[config.mk]
export PLATFORM = asap7
export DESIGN_NAME = gb_oam_dma
export DESIGN_NICKNAME = d
export VERILOG_FILES = /design/src/rtl/gb_oam_dma.sv
export SDC_FILE = /design/constraint.sdc
export NUM_CORES = 1
export LEC_CHECK = 0
export BUFFER_PORTS_ARGS = -buffer_cell BUFx4_ASAP7_75t_R
export CAP_MARGIN = 20
export CELL_PAD_IN_SITES_DETAIL_PLACEMENT = 0
export CELL_PAD_IN_SITES_GLOBAL_PLACEMENT = 1
export CORE_ASPECT_RATIO = 0.8
export CORE_MARGIN = 2
export CORE_UTILIZATION = 36
export CORNER = TC
export DETAILED_ROUTE_END_ITERATION = 10
export GPL_TIMING_DRIVEN = 0
export PLACE_DENSITY_LB_ADDON = 0.1
export SYNTH_ARGS = -nofsm -noshare
export SYNTH_HDL_FRONTEND = slang
export SYNTH_SLANG_ARGS = --single-unit
[constraint.sdc]
# times in ps, capacitances in fF
create_clock -name clk -period 260 [get_ports clk]
set_input_delay 26 -clock clk [delete_from_list [all_inputs] [get_ports clk]]
set_output_delay 26 -clock clk [all_outputs]
set_load 0.5 [all_outputs]
[src/rtl/gb_oam_dma.sv]
// rtl/gb_oam_dma.sv - OAM DMA engine copying p_LEN bytes from {src_page,8'h00} to p_DST_BASE
// Optional restart-while-busy behaviour: define DMG_DMA_RESTART_EN.
module gb_oam_dma #(
  parameter int p_ADDR_BITS = 16,
  parameter int p_DATA_BITS = 8,
  parameter int p_LEN       = 160,
  parameter int p_DST_BASE  = 'hFE00
) (
  input  logic                   clk,
  input  logic                   rst,
  input  logic                   start,
  input  logic [7:0]             src_page,
  output logic                   busy,
  output logic                   done,
  input  logic                   mem_gnt,
  output logic [p_ADDR_BITS-1:0] mem_addr,
  output logic                   mem_ren,
  output logic                   mem_wen,
  output logic [p_DATA_BITS-1:0] mem_data,
  input  logic [p_DATA_BITS-1:0] mem_q
);

  localparam logic [1:0] IDLE = 2'd0;
  localparam logic [1:0] RD   = 2'd1;
  localparam logic [1:0] CAP  = 2'd2;
  localparam logic [1:0] WR   = 2'd3;

  logic [1:0]             state;
  logic [7:0]             idx;
  logic [7:0]             src_page_r;
  logic [p_DATA_BITS-1:0] data_r;
  logic                   done_r;
  logic                   last;
  logic                   restart;

  assign last = (idx == 8'(p_LEN - 1));

  // A start while busy either restarts the transfer or is dropped.
`ifdef DMG_DMA_RESTART_EN
  assign restart = start && (state != IDLE);
`else
  assign restart = 1'b0;
`endif

  // Sequencer: read one byte, capture it, write it, advance.
  always_ff @(posedge clk) begin
    if (rst) begin
      state      <= IDLE;
      idx        <= 8'd0;
      src_page_r <= 8'd0;
      data_r     <= '0;
      done_r     <= 1'b0;
    end else begin
      done_r <= (state == WR) && mem_gnt && last;
      if (restart || (state == IDLE && start)) begin
        src_page_r <= src_page;
        idx        <= 8'd0;
        state      <= RD;
      end else begin
        case (state)
          IDLE: state <= IDLE;
          RD: begin
            if (mem_gnt) state <= CAP;
          end
          CAP: begin
            data_r <= mem_q;
            state  <= WR;
          end
          WR: begin
            if (mem_gnt) begin
              if (last) begin
                state <= IDLE;
              end else begin
                idx   <= idx + 8'd1;
                state <= RD;
              end
            end
          end
          default: state <= IDLE;
        endcase
      end
    end
  end

  // Bus outputs decode from state; reset silences them in the same cycle.
  always_comb begin
    mem_addr = '0;
    mem_ren  = 1'b0;
    mem_wen  = 1'b0;
    mem_data = '0;
    busy     = 1'b0;
    done     = 1'b0;
    if (!rst) begin
      busy = (state != IDLE);
      done = done_r;
      case (state)
        RD: begin
          mem_addr = p_ADDR_BITS'({src_page_r, 8'h00}) + p_ADDR_BITS'(idx);
          mem_ren  = mem_gnt;
        end
        WR: begin
          mem_addr = p_ADDR_BITS'(p_DST_BASE) + p_ADDR_BITS'(idx);
          mem_data = data_r;
          mem_wen  = mem_gnt;
        end
        default: begin
          mem_addr = '0;
        end
      endcase
    end
  end

endmodule

==> impl_metrics.csv, run 1 <==
group,metric,value,unit
worst_setup_path,critPathKind,"register to output pin",
placed_design,post_dp_cell_area,25.6,sq um
routing,drc,0,
sta,finalCritPeriodShare,99.6,%
clock_network,cts_tree,"done",
sta,slew_headroom,68.9,%
logic_synthesis,synth-seq-area-share,40.3,%
routing,post_drt_wl_per_cell,1.90,um
sta,hold_viol,0,
die,die_w,12.2,um
sta,rsz0062_at_grt,"true",
routing,vias_per_cell,6.13,
logic_synthesis,syn_nets,169,
worst_setup_path,reg2regPathDepth,4,
logic_synthesis,ys_warn_count,1,
sta,fin_worst_skew,5.37,ps
sta,maxSlewViolCount,0,
worst_setup_path,cp_data_required_time,234,ps
clock_network,clk_latency,52,ps
die,initial_utilization,38.6,%
finish,finalNonFillerCells,255,
finish,fin_area,28.0,sq um
finish,layout-drive-gt1-share,49.3,%
power,p_leak,29.3,nW
placed_design,place_hpwl,371,um
outcome,status,"finished clean",
job,drv_cap,0,
min_path,hold_class,"input port to register",
worst_setup_path,path_common_cell,"BUFx6f",
worst_setup_path,critPathMaxStageDelay,65,ps
die,core_area,50.6,sq um
power,power.internal,191,uW
clock_network,cts-buffers-inserted,3,
power,clockPowerShare,25.3,%
routing,drtAntennaViolNets,0,
sta,tightest_slew,99.6,ps
finish,nets,230,
worst_setup_path,worstSetupStartpoint,"state[0]",
finish,mostFrequentLayoutCells,"BUFx4, DFFHQNx1, OA211x2, NAND2x1, NOR2x1",
sta,fin_ws,0.919,ps
power,seq_power_share,53.0,%
placed_design,placed_cells,241,
routing,drt_wl_total,484,um
sta,setup_viol,0,
power,peakVddDrop,3.46,mV
clock_network,root_buffer,"BUFx2",
power,comb_power_share,21.7,%
worst_setup_path,path_cells,"BUFx6f > OR3x1 > BUFx6f > NOR2x1 > BUFx4",
worst_setup_path,r2r_start,"idx[4]",
global_routing,grt_max_degree,16,
global_routing,overflow,0,
clock_network,cts_sinks,27,
finish,area_growth,43.4,%
worst_setup_path,reg2reg_to,"idx[7]",
finish,fillers,276,
finish,diodes,0,
die,row_count,23,
logic_synthesis,ys_types,19,
min_path,whs_path_depth,2,
finish,fin_util,55.3,%
logic_synthesis,syn_inst,149,
sta,post-route-min-period,259,ps
routing,drtPass1Iterations,2,
power,swShare,26.3,%
routing,vias,1562,
global_routing,grt_pass1_wl,777,um
global_routing,first_global_vias,1530,
placed_design,place_ws,-6.29,ps
die,ios,48,
clock_network,clk_pin_slew_worst_paths,47,ps
placed_design,port_buffers,46,
global_routing,track_usage,4.61,%
worst_setup_path,critPathCaptureType,"output pin",
finish,layout_commonest_cell,"BUFx4",
power,p_sw,68.2,uW
placed_design,gp_congestion,0.533,
die,dieArea,130,sq um
routing,first_iter_violations,39,
worst_setup_path,r2r_slack,5,ps
worst_setup_path,slowest_stage,"DFFHQNx1",
logic_synthesis,synth.avg_cell_area,0.131,sq um
worst_setup_path,start_kind,"register",
power,pwr_density_cell,9260,mW/mm^2
worst_setup_path,cp.arrival,233,ps
logic_synthesis,synth_area,19.5,sq um
worst_setup_path,cp_max_fo,9,
worst_setup_path,critPathCapture,"mem_data[1]",
clock_network,clock_path_buffers,2,
sta,fmax,3.86,GHz
logic_synthesis,ys_seq_elements,27,
die,dieHeight,10.6,um
clock_network,cts_max_level,1,
[power groups by stage]
stage | combinational (mW) | clock (mW) | sequential, mW
2_1_floorplan | 0.0324 | 0 | 0.143
3_3_place_gp | 0.0471 | 0 | 0.143
3_5_place_dp | 0.0475 | 0 | 0.143
4_1_cts | 0.0550 | 0.0670 | 0.138
5_1_grt | 0.0593 | 0.0702 | 0.138
6_report | 0.0562 | 0.0658 | 0.137
[Yosys cell counts]
| cell | instances | area (sq um) |
|---|---|---|
| OR3x1 | 7 | 0.612 |
| OR2x2 | 1 | 0.0875 |
| BUFx2 | 13 | 0.948 |
| DFFHQNx1 | 27 | 7.87 |
| AOI211x1 | 2 | 0.350 |
| NAND2x1 | 19 | 1.66 |
| NAND3x1 | 1 | 0.160 |
| AND3x1 | 4 | 0.350 |
| INVx1 | 8 | 0.350 |
| OA211x2 | 21 | 2.45 |
| AND2x2 | 4 | 0.350 |
| AND3x2 | 1 | 0.102 |
| AO21x1 | 1 | 0.0875 |
| OAI21x1 | 6 | 0.700 |
| OR5x1 | 3 | 0.350 |
| NOR3x1 | 2 | 0.321 |
| NOR2x1 | 20 | 1.75 |
| OR4x1 | 1 | 0.102 |
| AOI21x1 | 8 | 0.933 |
[final cells by class]
type | instances | area, sq um | area share (%)
multi-input cells | 101 | 10.6 | 37.9
repair buffers | 57 | 6.09 | 21.8
plain buffers | 12 | 1.30 | 4.63
clock buffers | 4 | 0.423 | 1.51
flip-flops and latches | 27 | 7.87 | 28.1
well taps | 46 | 1.34 | 4.79
inverters | 8 | 0.350 | 1.25
[sequential cells by signal, summed over array words and instances (netlist names)]
name        cells
idx             8
src_page_r      8
data_r          8
done_r          1
state           2
[metrics by stage]
| step | total power, mW | setup TNS, ps | hold WS, ps |
|---|---|---|---|
| global route | 0.267 | -52.3 | 0.269 |
| detailed placement | 0.191 | -59.5 | 52.7 |
| CTS | 0.260 | 0 | 0.185 |
| floorplan | 0.175 | 0 | 36.0 |
| global placement | 0.190 | -38.2 | 51.6 |
| finish | 0.259 | 0 | 4.56 |
[critical path, delay by kind of cell, from the launching register on]
family / cells / cell delay (ps)
buffers and inverters: 3 / 73
and+or+nand+nor: 2 / 41
DFF: 1 / 65
[worst min-delay path by stage]
| stage | from | endpoint |
|---|---|---|
| 2_1_floorplan | start | state[0] |
| 3_3_place_gp | rst | state[0] |
| 3_5_place_dp | rst | state[0] |
| 4_1_cts | start | state[0] |
| 5_1_grt | mem_q[1] | data_r[1] |
| 6_report | mem_q[1] | data_r[1] |
[cell families (layout without fill, tap and decap cells)]
kind of cell	Yosys count	in the layout	share of synthesized area, %
AND/OR/NAND/NOR	63	63	29.9
buffers and inverters	21	81	6.64
AO/OA/AOI/OAI	38	38	23.1
flip-flops	27	27	40.3
[timing repair]
item,CTS,global route
endpoints found under the hold margin,1,1
setup buffers,7,1
gates resized for setup,22,13
endpoints found under the setup margin,26,21
pin swaps,1,0
hold buffers,1,1
gates cloned,1,0
[routing by layer]
layer	GRT usage [%]	wire length [um]	vias to the layer above
M7	0	0	-
M6	0	0	0
M5	1.60	22	0
M4	1.83	40	28
M3	8.35	218	83
M2	10.7	203	819
M1	-	-	632
Power figures use the tool's default switching activity.
==> run 2: changes to the inputs <==
--- a/config.mk
+++ b/config.mk
@@ -5,6 +5,7 @@
 export SDC_FILE = /design/constraint.sdc
 export NUM_CORES = 1
 export LEC_CHECK = 0
+export ABC_AREA = 1
 export BUFFER_PORTS_ARGS = -buffer_cell BUFx4_ASAP7_75t_R
 export CAP_MARGIN = 20
 export CELL_PAD_IN_SITES_DETAIL_PLACEMENT = 0
==> run 2 against run 1 <==
Effect of this change: first-iteration DRC count down 2.6%; critical path depth down 1; critical endpoint is now mem_ren; synthesized cell count up 15%.
==> impl_metrics.csv, run 2 <==
group,metric,value,unit
outcome,status,"finished clean",
logic_synthesis,synth_top_cell_area_share,36.7,%
worst_setup_path,start_kind,"register",
worst_setup_path,reg2regPathDepth,8,
global_routing,track_usage,4.61,%
logic_synthesis,synth_comb_area_leader,"simple AND/OR/NAND/NOR gates",
placed_design,place_ws,20.2,ps
finish,diodes,0,
placed_design,place_hpwl,397,um
logic_synthesis,synth_area,21.4,sq um
worst_setup_path,cp_max_fo,5,
routing,first_iter_violations,38,
die,die_w,12.6,um
finish,mostFrequentLayoutCells,"BUFx4, OA21x2, DFFHQNx1, INVx1, BUFx2",
power,power,263,uW
die,core_area,55.3,sq um
worst_setup_path,slowest_stage,"DFFHQNx2",
power,comb_power_share,23.2,%
placed_design,gp_congestion,0.529,
logic_synthesis,synth_compound_area_share,25.9,%
clock_network,clock_path_buffers,2,
worst_setup_path,cp_data_required_time,234,ps
logic_synthesis,syn_inst,171,
logic_synthesis,ys_warn_count,1,
worst_setup_path,critPathCaptureType,"output pin",
routing,post_drt_wl_per_cell,1.75,um
clock_network,cts_tree,"done",
sta,setup_viol,0,
sta,fmax,3.92,GHz
die,ios,48,
routing,vias_per_cell,5.64,
clock_network,cts_max_level,1,
logic_synthesis,synth-main-ff-cell,"DFFHQNx1",
routing,drtPass1Iterations,2,
sta,fin_worst_skew,5.43,ps
routing,drt_wl_total,518,um
routing,drc,0,
clock_network,cts-buffers-inserted,3,
logic_synthesis,synth_common_cells,"DFFHQNx1, OA21x2, INVx1",
clock_network,root_buffer,"BUFx2",
power,p_sw,69.1,uW
logic_synthesis,syn_nets,191,
routing,vias,1668,
min_path,hold_class,"input port to register",
power,peakVddDrop,2.73,mV
sta,maxSlewViolCount,0,
finish,fin_util,55.6,%
sta,fin_tns_setup,0,ps
sta,finalCritPeriodShare,98.1,%
logic_synthesis,async_reset_ff_share,0,%
logic_synthesis,synth_area_leaders,"DFFHQNx1, OA21x2, NAND2x1, NOR2x1, NOR2x2",
power,clockPowerShare,25.7,%
clock_network,cts_sinks,27,
power,power.internal,194,uW
global_routing,overflow,0,
placed_design,port_buffers,46,
finish,layout-drive-gt1-share,58.9,%
die,initial_utilization,38.8,%
sta,slew_headroom,70.3,%
logic_synthesis,synthMostInstantiatedCell,"DFFHQNx1",
job,drv_cap,0,
global_routing,grt_pass1_wl,828,um
sta,fin_ws,5.06,ps
finish,nets,269,
finish,layout_commonest_cell,"BUFx4",
global_routing,first_global_vias,1655,
finish,area_growth,43.3,%
die,dieArea,138,sq um
clock_network,clk_pin_slew_worst_paths,51,ps
power,seq_power_share,51.1,%
die,row_count,24,
power,p_leak,32.5,nW
routing,drtAntennaViolNets,0,
power,pwr_density_cell,8550,mW/mm^2
logic_synthesis,ys_seq_elements,27,
sta,rsz0062_at_grt,"true",
logic_synthesis,ys_types,25,
logic_synthesis,synth-simple-area-share,29.0,%
power,swShare,26.3,%
clock_network,clk_latency,53,ps
logic_synthesis,synth.avg_cell_area,0.125,sq um
sta,hold_viol,0,
worst_setup_path,cp.arrival,229,ps
logic_synthesis,synth_fa_ha_area_share,0,%
sta,tightest_slew,95.0,ps
logic_synthesis,yosys.area.top_type,"DFFHQNx1",
worst_setup_path,critPathKind,"register to output pin",
die,dieHeight,10.9,um
finish,reg_top3,"data_r x8, idx x8, src_page_r x8",
worst_setup_path,path_cells,"NOR2x2 > BUFx3 > AND3x1 > BUFx4",
logic_synthesis,synth-seq-area-share,36.7,%
sta,post-route-min-period,255,ps
min_path,whs_path_depth,3,
worst_setup_path,critPathMaxStageDelay,75,ps
logic_synthesis,synth-xor-area-share,0,%
global_routing,grt_max_degree,16,
==> run 2: final timing paths <==
kind              startpoint  slack (ps)      end
setup / recovery    state[0]           5  mem_ren
hold / removal           rst           5   idx[0]
setup reg to reg    state[1]           9   idx[0]
hold reg to reg       idx[3]          71   idx[3]
==> run 2: through the flow <==
step / instance area [sq um] / instances / hold slack (ps)
finish: 30.7 / 296 / 4.55
global placement: 27.5 / 265 / 44.7
floorplan: 21.4 / 171 / 36.8
global route: 30.7 / 296 / 1.89
detailed placement: 27.5 / 265 / 44.9
CTS: 29.6 / 287 / 2.09
==> run 2: area by class of cell <==
type,instances,area (sq um)
Buffer,6,0.714
Clock buffer,4,0.423
Fill cell,298,24.6
Inverter,25,1.15
Multi-Input combinational cell,114,12.1
Sequential cell,27,7.90
Tap cell,48,1.40
Timing Repair Buffer,72,7.04
==> run 2: critical path, delay by kind of cell, from the launching register on <==
| kind | cells | cell delay [ps] |
|---|---|---|
| flip-flops | 1 | 75 |
| buffers and inverters | 2 | 50 |
| AND/OR/NAND/NOR | 2 | 50 |
==> run 2: power by group through the flow <==
stage / clock, mW / sequential, mW / combinational (mW)
after detailed placement: 0 / 0.141 / 0.0498
after global routing: 0.0717 / 0.135 / 0.0638
after floorplan: 0 / 0.140 / 0.0350
after CTS: 0.0687 / 0.134 / 0.0579
after global placement: 0 / 0.141 / 0.0492
final: 0.0676 / 0.134 / 0.0609
==> run 2: layer usage <==
metal	routed length, um	vias up	global-route usage [%]	share of wire, %
M7	0	-	0	0
M6	0	0	0	0
M5	23	0	1.67	4.4
M4	51	24	2.61	9.8
M3	220	81	7.94	42
M2	223	857	10.4	43
M1	-	706	-	-
==> run 2: cell families (layout without fill, tap and decap cells) <==
group | Yosys count | after routing
simple gates | 62 | 63
flops | 27 | 27
buf+inv | 31 | 107
compound gates | 51 | 51
==> run 2: what timing repair did <==
item,CTS,global route
resized for setup,4,20
endpoints found under the setup margin,24,23
hold buffers,10,8
pin swaps,2,3
endpoints found under the hold margin,9,8
gates cloned,1,0
setup buffers,7,1
==> run 3: changes to the inputs <==
--- a/config.mk
+++ b/config.mk
@@ -14,9 +14,11 @@
 export CORE_MARGIN = 2
 export CORE_UTILIZATION = 36
 export CORNER = TC
+export CTS_CLUSTER_DIAMETER = 5
 export DETAILED_ROUTE_END_ITERATION = 10
 export GPL_TIMING_DRIVEN = 0
 export PLACE_DENSITY_LB_ADDON = 0.1
+export SETUP_SLACK_MARGIN = 15.0
 export SYNTH_ARGS = -nofsm -noshare
 export SYNTH_HDL_FRONTEND = slang
 export SYNTH_SLANG_ARGS = --single-unit
==> run 3 against run 2 <==
Effect of this change: combinational power rose by 7.4%; highest routed layer unchanged; maximum frequency rose by 0.37%; largest cell class unchanged; sequential power barely moved; critical endpoint unchanged; global-route usage barely moved; count of clock-buffer cells in the layout did not move; largest power group unchanged.
==> impl_metrics.csv, run 3 (same netlist as run 2, synthesis figures left out) <==
group,metric,value,unit
outcome,status,"finished clean",
power,power.internal,197,uW
power,p_sw,70.1,uW
placed_design,port_buffers,46,
routing,vias_per_cell,5.72,
routing,drt_wl_total,544,um
placed_design,place_hpwl,397,um
finish,fin_area,31.9,sq um
power,p_leak,35.1,nW
power,swShare,26.2,%
sta,slew_headroom,74.6,%
clock_network,cts_max_level,1,
routing,post_drt_wl_per_cell,1.79,um
die,row_count,24,
clock_network,cts-buffers-inserted,3,
die,core_area,55.3,sq um
sta,post-route-min-period,254,ps
die,initial_utilization,38.8,%
die,dieArea,138,sq um
clock_network,clk_pin_slew_worst_paths,50,ps
global_routing,track_usage,4.66,%
global_routing,grt_max_degree,16,
clock_network,root_buffer,"BUFx2",
min_path,whs_path_depth,4,
power,clockPowerShare,25.3,%
routing,drtPass1Iterations,2,
worst_setup_path,reg2reg_to,"idx[6]",
power,comb_power_share,24.5,%
min_path,hold_class,"input port to register",
worst_setup_path,cp_data_required_time,234,ps
sta,fin_worst_skew,5.01,ps
worst_setup_path,r2r_slack,23,ps
finish,diodes,0,
placed_design,post_dp_cell_area,27.5,sq um
power,seq_power_share,50.2,%
sta,setup_viol,0,
sta,fin_tns_setup,0,ps
worst_setup_path,reg2regPathDepth,8,
worst_setup_path,critPathCaptureType,"output pin",
die,dieHeight,10.9,um
finish,layout-drive-gt1-share,60.2,%
routing,first_iter_violations,29,
clock_network,clock_path_buffers,2,
global_routing,grt_pass1_wl,836,um
die,ios,48,
global_routing,overflow,0,
power,power,267,uW
worst_setup_path,critPathKind,"register to output pin",
finish,reg_top3,"data_r x8, idx x8, src_page_r x8",
job,drv_cap,0,
worst_setup_path,start_kind,"register",
worst_setup_path,cp_max_fo,5,
clock_network,cts_sinks,27,
power,pwr_density_cell,8370,mW/mm^2
sta,fmax,3.94,GHz
sta,tightest_slew,81.3,ps
sta,rsz0062_at_grt,"true",
finish,layout_commonest_cell,"BUFx4",
routing,drc,0,
power,peakVddDrop,2.72,mV
global_routing,first_global_vias,1659,
routing,vias,1738,
placed_design,gp_congestion,0.529,
sta,hold_viol,0,
routing,drtAntennaViolNets,0,
clock_network,clk_latency,54,ps
min_path,hp-start,"start",
sta,maxSlewViolCount,0,
finish,fillers,290,
worst_setup_path,r2r_start,"state[0]",
worst_setup_path,cp.arrival,228,ps
min_path,hold_end,"state[0]",
clock_network,cts_tree,"done",
finish,mostFrequentLayoutCells,"BUFx4, OA21x2, DFFHQNx1, INVx1, BUFx2",
finish,nets,277,
die,die_w,12.6,um
finish,area_growth,48.8,%
sta,finalCritPeriodShare,97.7,%
## run 3: changes by cell type in the layout (fill, tap and decap cells not counted)
| cell | change |
|---|---|
| BUFx4 | -4 |
| NAND2x1 | -1 |
| BUFx6f | +11 |
| NAND2x2 | +1 |
| AOI21x1 | +1 |
| BUFx4f | -7 |
| INVx3 | +1 |
| BUFx3 | +7 |
| INVx2 | -1 |
## run 3: layout make-up
cell class,instances,area [sq um],area share [%]
buffer,6,0.773,2.42
clock buffer,4,0.423,1.32
inverter,25,1.17,3.65
multi-input combinational,115,12.3,38.5
sequential,27,7.90,24.8
tap,48,1.40,4.39
timing repair buffer,79,7.98,25.0
## run 3: metrics by stage
step | std cells | hold slack (ps) | setup WS (ps) | util, %
global route | 304 | 9.07 | -3.30 | 57.7
floorplan | 171 | 36.8 | 36.3 | -
CTS | 287 | 2.09 | 1.72 | 53.6
global placement | 265 | 44.7 | 20.8 | 49.8
detailed placement | 265 | 44.9 | 20.2 | 49.8
finish | 304 | 11.2 | 5.99 | 57.7
## run 3: worst max-delay path: stages, from the launching register on
cell,delay [ps]
DFFHQNx2,75
NOR2x2,27
BUFx3,26
AND3x1,23
BUFx4,24
## run 3: power groups by stage
stage	Sequential [mW]	Combinational, mW	Clock (mW)
after global routing	0.135	0.0683	0.0715
after floorplan	0.140	0.0350	0
after detailed placement	0.141	0.0498	0
after global placement	0.141	0.0492	0
after CTS	0.134	0.0576	0.0687
final	0.134	0.0654	0.0676
## run 3: per-layer routing
metal	GRT usage (%)	vias up	routed length (um)
M1	-	724	-
M2	10.4	900	228
M3	8.05	90	239
M4	2.67	24	53
M5	1.70	0	23
M6	0	0	0
M7	0	-	0
## run 3: worst max-delay path by stage
stage	start	to	slack, ps
3_3_place_gp	state[0]	idx[5]	21
5_1_grt	state[0]	mem_ren	-3
6_report	state[0]	mem_ren	6
4_1_cts	state[0]	mem_ren	2
2_1_floorplan	state[0]	idx[5]	36
3_5_place_dp	idx[0]	idx[0]	20
## run 3: what timing repair did
action,CTS,global route
setup buffers,6,8
endpoints found under the setup margin,27,32
gates resized for setup,12,34
hold endpoints to repair,9,8
pin swaps,2,2
hold buffers,10,8
cloned,2,1
